`src/rtl/inta_sequencer.sv`:
```
// inta_sequencer
//   Acknowledge side of an 8259A-compatible interrupt controller. Raises INT
//   when the priority resolver presents a winner. It then runs the INTA pulse
//   sequence: two pulses in 8086 mode, three in 8080 mode. On the first
//   falling edge it commits the winning level to ISR and pulses the matching
//   IRR clear. On later pulses it drives the CALL opcode, the address bytes
//   or the vector. It owns ISR, including EOI and AEOI clearing.
//
// Ports
//   clk           system clock, all state on rising edge
//   reset         asynchronous, active-high
//   INTA_N        CPU acknowledge, active-low, already synchronous to clk
//   highest_req   one-hot winner from resolver (bit0 = IR0), 0 = none
//   mode_8086     1 = 8086 (2 pulses), 0 = 8080 (3 pulses)
//   aeoi          automatic EOI enable, applied on the final rising edge
//   adi           8080 call interval: 1 = 4 bytes, 0 = 8 bytes
//   vector_base   8086 vector bits T7..T3
//   call_addr     8080 CALL address A15..A5 (bit 0 = A5)
//   eoi_strb      one-cycle EOI command strobe
//   eoi_specific  1 = specific EOI, 0 = non-specific
//   eoi_level     level cleared by a specific EOI
//   INT           interrupt request to CPU
//   ISR           in-service register
//   irr_clr       one-cycle one-hot IRR clear pulse
//   data_out      byte driven during INTA
//   data_oe       data_out valid / bus drive enable
module inta_sequencer #(
  parameter logic [2:0] SPURIOUS_LEVEL = 3'd7,
  parameter logic [7:0] CALL_OPCODE    = 8'hCD
) (
  input  logic        clk,
  input  logic        reset,
  input  logic        INTA_N,
  input  logic [7:0]  highest_req,
  input  logic        mode_8086,
  input  logic        aeoi,
  input  logic        adi,
  input  logic [4:0]  vector_base,
  input  logic [10:0] call_addr,
  input  logic        eoi_strb,
  input  logic        eoi_specific,
  input  logic [2:0]  eoi_level,
  output logic        INT,
  output logic [7:0]  ISR,
  output logic [7:0]  irr_clr,
  output logic [7:0]  data_out,
  output logic        data_oe
);

  typedef enum logic [2:0] {
    S_IDLE,
    S_P1,
    S_W2,
    S_P2,
    S_W3,
    S_P3
  } state_t;

  state_t      state_q, state_d;
  logic        inta_n_q;
  logic [2:0]  lvl_q, lvl_d;
  logic        m8086_q, m8086_d;
  logic        adi_q, adi_d;
  logic [4:0]  vb_q, vb_d;
  logic [10:0] ca_q, ca_d;

  logic        int_d;
  logic [7:0]  isr_d;
  logic [7:0]  irr_clr_d;
  logic [7:0]  data_out_d;
  logic        data_oe_d;

  logic        fall, rise;
  logic        req_any;
  logic [2:0]  req_lvl;
  logic [7:0]  set_mask;
  logic [7:0]  aeoi_mask;
  logic [7:0]  clr_mask;
  logic [7:0]  p2_byte;

  // Lowest index wins, matching the fixed IR0-highest priority.
  function automatic logic [2:0] encode(input logic [7:0] v);
    logic [2:0] r;
    r = '0;
    for (int unsigned i = 8; i > 0; i--) begin
      if (v[i-1]) r = 3'(i - 1);
    end
    return r;
  endfunction

  assign fall    = inta_n_q & ~INTA_N;
  assign rise    = ~inta_n_q & INTA_N;
  assign req_any = |highest_req;
  assign req_lvl = encode(highest_req);

  // Second-pulse byte, built only from values latched at the first fall.
  // call_addr bit 0 is A5, so A7..A5 = [2:0] and A7..A6 = [2:1].
  always_comb begin
    p2_byte = '0;
    if (m8086_q)
      p2_byte = {vb_q, lvl_q};
    else if (adi_q)
      p2_byte = {ca_q[2:0], lvl_q, 2'b00};
    else
      p2_byte = {ca_q[2:1], lvl_q, 3'b000};
  end

  always_comb begin
    state_d    = state_q;
    lvl_d      = lvl_q;
    m8086_d    = m8086_q;
    adi_d      = adi_q;
    vb_d       = vb_q;
    ca_d       = ca_q;
    int_d      = 1'b0;
    irr_clr_d  = '0;
    data_out_d = data_out;
    data_oe_d  = data_oe;
    set_mask   = '0;
    aeoi_mask  = '0;

    case (state_q)
      S_IDLE: begin
        int_d      = req_any;
        data_oe_d  = 1'b0;
        data_out_d = '0;
        // A fall in IDLE is always taken, even with no request (spurious).
        if (fall) begin
          state_d = S_P1;
          int_d   = 1'b0;
          lvl_d   = req_any ? req_lvl : SPURIOUS_LEVEL;
          m8086_d = mode_8086;
          adi_d   = adi;
          vb_d    = vector_base;
          ca_d    = call_addr;
          if (req_any) begin
            irr_clr_d = 8'(1) << req_lvl;
            set_mask  = 8'(1) << req_lvl;
          end
          if (!mode_8086) begin
            data_oe_d  = 1'b1;
            data_out_d = CALL_OPCODE;
          end
        end
      end

      S_P1: begin
        if (rise) begin
          state_d    = S_W2;
          data_oe_d  = 1'b0;
          data_out_d = '0;
        end
      end

      S_W2: begin
        if (fall) begin
          state_d    = S_P2;
          data_oe_d  = 1'b1;
          data_out_d = p2_byte;
        end
      end

      S_P2: begin
        if (rise) begin
          data_oe_d  = 1'b0;
          data_out_d = '0;
          if (m8086_q) begin
            state_d = S_IDLE;
            if (aeoi) aeoi_mask = 8'(1) << lvl_q;
          end else begin
            state_d = S_W3;
          end
        end
      end

      S_W3: begin
        if (fall) begin
          state_d    = S_P3;
          data_oe_d  = 1'b1;
          data_out_d = ca_q[10:3];
        end
      end

      S_P3: begin
        if (rise) begin
          state_d    = S_IDLE;
          data_oe_d  = 1'b0;
          data_out_d = '0;
          if (aeoi) aeoi_mask = 8'(1) << lvl_q;
        end
      end

      default: begin
        state_d    = S_IDLE;
        data_oe_d  = 1'b0;
        data_out_d = '0;
      end
    endcase

    // One clear per cycle: an EOI command takes precedence over an AEOI
    // clear. Clears act on the pre-set ISR, so a same-cycle set wins.
    clr_mask = aeoi_mask;
    if (eoi_strb) begin
      if (eoi_specific)
        clr_mask = 8'(1) << eoi_level;
      else
        clr_mask = ISR & (~ISR + 8'd1);
    end
    isr_d = (ISR & ~clr_mask) | set_mask;
  end

  always_ff @(posedge clk or posedge reset) begin
    if (reset) begin
      state_q  <= S_IDLE;
      inta_n_q <= 1'b1;
      lvl_q    <= '0;
      m8086_q  <= 1'b0;
      adi_q    <= 1'b0;
      vb_q     <= '0;
      ca_q     <= '0;
      INT      <= 1'b0;
      ISR      <= '0;
      irr_clr  <= '0;
      data_out <= '0;
      data_oe  <= 1'b0;
    end else begin
      state_q  <= state_d;
      inta_n_q <= INTA_N;
      lvl_q    <= lvl_d;
      m8086_q  <= m8086_d;
      adi_q    <= adi_d;
      vb_q     <= vb_d;
      ca_q     <= ca_d;
      INT      <= int_d;
      ISR      <= isr_d;
      irr_clr  <= irr_clr_d;
      data_out <= data_out_d;
      data_oe  <= data_oe_d;
    end
  end

endmodule

```
`config.mk`:
```
export PLATFORM = ihp-sg13g2
export DESIGN_NAME = inta_sequencer
export DESIGN_NICKNAME = d
export VERILOG_FILES = /design/src/rtl/inta_sequencer.sv
export SDC_FILE = /design/constraint.sdc
export NUM_CORES = 1
export LEC_CHECK = 0
export BUFFER_PORTS_ARGS = -buffer_cell sg13g2_buf_2
export CORE_MARGIN = 20
export CORE_UTILIZATION = 28
export DETAILED_ROUTE_END_ITERATION = 10
export GPL_TIMING_DRIVEN = 0
export SKIP_LAST_GASP = 1
export SLEW_MARGIN = 5
export SYNTH_ARGS = -nofsm -noshare
export SYNTH_HDL_FRONTEND = slang
export SYNTH_SLANG_ARGS = --single-unit
```
`constraint.sdc`:
```
create_clock -name clk -period 1.7 [get_ports clk]
set_input_delay 0.425 -clock clk [delete_from_list [all_inputs] [get_ports clk]]
set_output_delay 0.425 -clock clk [all_outputs]
set_load 0.05 [all_outputs]
```
# Word-level counts from Yosys, hierarchy flattened
# Index checks and enable logic that the tools add are counted.
# W data, S select, Z words.
# word_totals
wordCells	88
inputBits	35
ff_bits	51
output_inout_bits	26
# classes
bitwise	9
reduce_logical	8
shift	3
n_mux	42
n_addsub	1
eq_ne	13
# ops
operator	count
$mux W8	15
$mux W3	16
$pmux W8 S4	1
$shl A1 B3 Y8 const A	3
$pmux W3 S6	1
$and A8 B8 Y8	2
$not A8 Y8	2
$pmux W8 S2	1
$ne A2 B2 Y1 const B	6
$add A8 B1 Y8 const B	1
$or A8 B8 Y8	1
$reduce_or A8 Y1	1
$eq A3 B2 Y1 const B	2
$eq A3 B3 Y1 const B	2
$mux W1	6
$mux W6	1
$reduce_and A6 Y1	1
$ne A2 B1 Y1 const B	2
$reduce_and A2 Y1	2
$eq A3 B1 Y1 const B	1
$logic_not A3 Y1	1
$pmux W1 S3	1
$reduce_and A3 Y1	1
$reduce_or A3 Y1	1
3 further kinds	5

# Longest topological paths before layout
# depth
depth_word	13
depth_mapped	6
mapped_depth_nobuf	4

# Worst setup path before layout
# Ideal clock, no wire load.
# synth_timing
kind	input port to flip-flop
start	input INTA_N
end	register data_oe
arrival_ns	1.013
path_slack_ns	0.567
path_stages	5
n_path_buf	1
required_time_ns	1.579
setup_time_ns	0.121
path_cell_list	nand3_1 > and2_2 > and2_1 > buf_8 > mux2_1
# synth_between
elab_chain_len	4
elab_cells_between_ends	8
cone_classes	2 x eq/ne; 2 x mux; 3 x bitwise; 1 x reduce/logical
# synth_rtl
item	line_no	source
start: declaration	33	input logic INTA_N,
$not A1 Y1	91	assign fall = inta_n_q & ~INTA_N;
$and A1 B1 Y1	91	
$mux W1 or $ne A2 B1 Y1 (tied branches)	--	
$pmux W1 S3 or $reduce_and A2 Y1 (tied branches)	--	
end signal: assignment	238	data_oe <= data_oe_d;
end: declaration	47	output logic data_oe
# Several ways; a longest one is shown, not always the timed one.
# A chain may end at the register's enable or synchronous reset.

# Worst setup path in the final report
# layout_timing
start	register state_q[1]
end	register vb_q[2]
# layout_between
elab_chain_len	2
# layout_rtl
item	line_no	source
start: declaration	59	state_t state_q, state_d;
start signal: assignment	227	state_q <= state_d;
$logic_not A3 Y1	122	case (state_q)
$reduce_and A2 Y1 (no source line)	--	
end signal: assignment	232	vb_q <= vb_d;
end: declaration	64	logic [4:0] vb_q, vb_d;
# No other way between the ends.

==> out/qor.yml <==
synth_seq_area_share: 0.523
yosysTopAreaCell: "dfrbpq_1"
finalWirelength_um: 9990
critPathArrivalTime_ns: 1.60
dp_hpwl_um: 8170
max_freq_ghz: 0.675
yosysMostFrequentCell: "dfrbpq_1"
tapCellCount: 0
power_frac_clock: 0.119
synth.distinct_cells: 32
worstPathRequired_ns: 1.82
netlist_area_um2: 4780
track_usage: 0.0478
cp-startpoint: "state_q[1]"
use_metal3: 0.0736
first_pass_iters: 4
slew_viol_final: 0
vias: 2133
path_buf_inv: 5
drt_iter0_drc: 122
hold_viol: 0
finalInstanceArea_um2: 5610
busiest_layer: "Metal2"
drive_above_1_share: 0.237
place_congestion: 0.502
switchingPower_mw: 0.976
p_int_mw: 2.85
cpPeakStageDelay_ns: 0.22
die_area_um2: 29100
critPathSlowestCell: "nor3_2"
synth_top_area_share: 0.523
worstMarginPinSlew_ns: 0.347
pwr-share-comb: 0.286
layout_min_cycle_time_ns: 1.48
setup_viol: 0
cts_root_buf: "buf_4"
fin_util: 0.346
clk_latency_ns: 0.23
ys_ff_latch: 51
synth_commonest_cells: "dfrbpq_1, mux2_1, o21ai_1"
holdBufCountCts: 0
worstHoldPathType: "reg -> reg"
post_cts.repair.setup_buffers: 0
clkSinkCount: 51
h-tree-depth: 3
cts_tree: "built"
core_area_um2: 16200
swShare: 0.255
cp_top_family: "buffers and inverters"
grt_pass1_wl_um: 15200
synthTopCellsByArea: "dfrbpq_1, mux2_1, o21ai_1"
critical_path_class: "reg -> reg"
r2r-start: "state_q[1]"
p_leak_nw: 689
drv_fanout: 0
ys_warn_count: 1
crit_fanout: 8
die_h_um: 171
nNetsFinal: 378
syn_inst: 254
port_buffers: 60
startpoint_type: "register"
rows: 33
max_slew_margin: 0.862
cp_cell_sequence: "buf_8 > buf_1 > nor3_2 > and2_1 > buf_8 > buf_16 > buf_1 > mux2_1"
antenna_found_initial: 0
cap_violations: 0
cts_buffers: 9
ios: 61
grt-ovfl-total: 0
via_per_inst: 6.16
metal4_usage: 0
tns_ns: 0
drc_errors: 0
synth_flop_cell: "dfrbpq_1"
first_global_vias: 2265
dp_cells: 332
rrSetupSlack_ns: 0.22
critPathCaptureType: "register"
period_share: 0.872
pwr_density_cell_nw_per_um2: 683
seqPwrFrac: 0.595
cts_max_path_buffers: 2
ir_worst_vdd_v: 0.00748
syn_to_final_growth_pct: 17.4
avgSynthCellArea_um2: 18.8
ctsResizeCount: 0
final.setup_skew_ns: 0.00517
crit_path_end: "vb_q[2]"
place_area_um2: 5450
reg2reg_to: "vb_q[2]"
start_util: 0.294
syn-num-nets: 289
grt_max_degree: 9
antennaDiodeCount: 0
ff2ff_path_depth: 8
cp.depth: 8
final_cells: 346
ant_nets: 0
clk_pin_slew_ns: 0.05
gr-usage-metal2: 0.124
status: "complete, no violations"
die_width_um: 171
wl_per_cell_um: 28.9
rsz0062_at_grt: "no"
## sequential cells by signal (all words and copies together), names as in the netlist
name / flops
ISR: 8
inta_n_q: 1
m8086_q: 1
adi_q: 1
INT: 1
state_q: 3
vb_q: 5
lvl_q: 3
data_out: 8
ca_q: 11
data_oe: 1
irr_clr: 8
## power by group through the flow
stage	clock, mW	sequential [mW]	combinational [mW]
2_1_floorplan	0	2.43	0.653
3_3_place_gp	0	2.31	1.05
3_5_place_dp	0	2.31	1.10
4_1_cts	0.471	2.28	1.10
5_1_grt	0.516	2.31	1.19
6_report	0.458	2.28	1.09
## logic make-up (layout without fill, tap and decap cells)
| logic type | Yosys count | in the layout | synth area share |
|---|---|---|---|
| compound gates | 43 | 43 | 0.0957 |
| xor+xnor | 1 | 1 | 0.00304 |
| buf+inv | 29 | 121 | 0.0585 |
| flops | 51 | 51 | 0.523 |
| mux | 30 | 30 | 0.114 |
| simple gates | 100 | 100 | 0.206 |
## placed cells by master (no fill, tap or decap), types with 2 or more instances in the layout
master / instances
buf_4: 9
a221oi_1: 6
dfrbpq_1: 51
nor3_2: 3
a21oi_1: 5
buf_8: 4
a22oi_1: 3
nor2_1: 13
and2_1: 5
or3_1: 2
nand4_1: 5
nor3_1: 4
buf_1: 23
nor2b_1: 7
or2_1: 5
nand3_1: 19
buf_2: 60
mux2_1: 30
a21o_1: 8
inv_1: 24
nand2_1: 7
nor4_1: 8
o21ai_1: 21
nand3b_1: 7
nand2b_1: 8
## how the worst min path moves through the flow
| stage | start | to | slack (ns) | depth (start not counted) |
|---|---|---|---|---|
| floorplan | vb_q[1] | vb_q[1] | 0.30 | 1 |
| global placement | data_out[3] | data_out[3] | 0.29 | 2 |
| detailed placement | data_out[3] | data_out[3] | 0.29 | 2 |
| CTS | data_out[3] | data_out[3] | 0.30 | 2 |
| global route | data_out[3] | data_out[3] | 0.32 | 2 |
| finish | data_out[3] | data_out[3] | 0.29 | 2 |
## worst min-delay path, stage by stage (launching register included)
cell	delay (ns)
dfrbpq_1	0.18
nand3_1	0.04
o21ai_1	0.04
## final cells by class
type | count | area, µm²
plain buffers | 10 | 176
inverters | 19 | 103
multi-input cells | 174 | 2000
fillers | 1058 | 10600
flip-flops and latches | 51 | 2500
clock buffers | 9 | 131
clock inverters | 5 | 27.2
repair buffers | 78 | 675
## per-stage QoR
step	power [mW]	hold WS [ns]	worst slack, ns
6_report	3.83	0.293	0.218
5_1_grt	4.01	0.317	0.137
4_1_cts	3.86	0.302	0.200
3_5_place_dp	3.41	0.288	0.114
3_3_place_gp	3.36	0.286	-0.201
2_1_floorplan	3.08	0.297	0.175
## routing by layer
| metal | wire (µm) | part of all wire | vias to the layer above |
|---|---|---|---|
| Metal5 | 0 | 0 | - |
| Metal4 | 139 | 0.014 | 0 |
| Metal3 | 4350 | 0.44 | 32 |
| Metal2 | 5500 | 0.55 | 973 |
| Metal1 | - | - | 1128 |
Note: power is estimated with default switching activity, not from simulation.
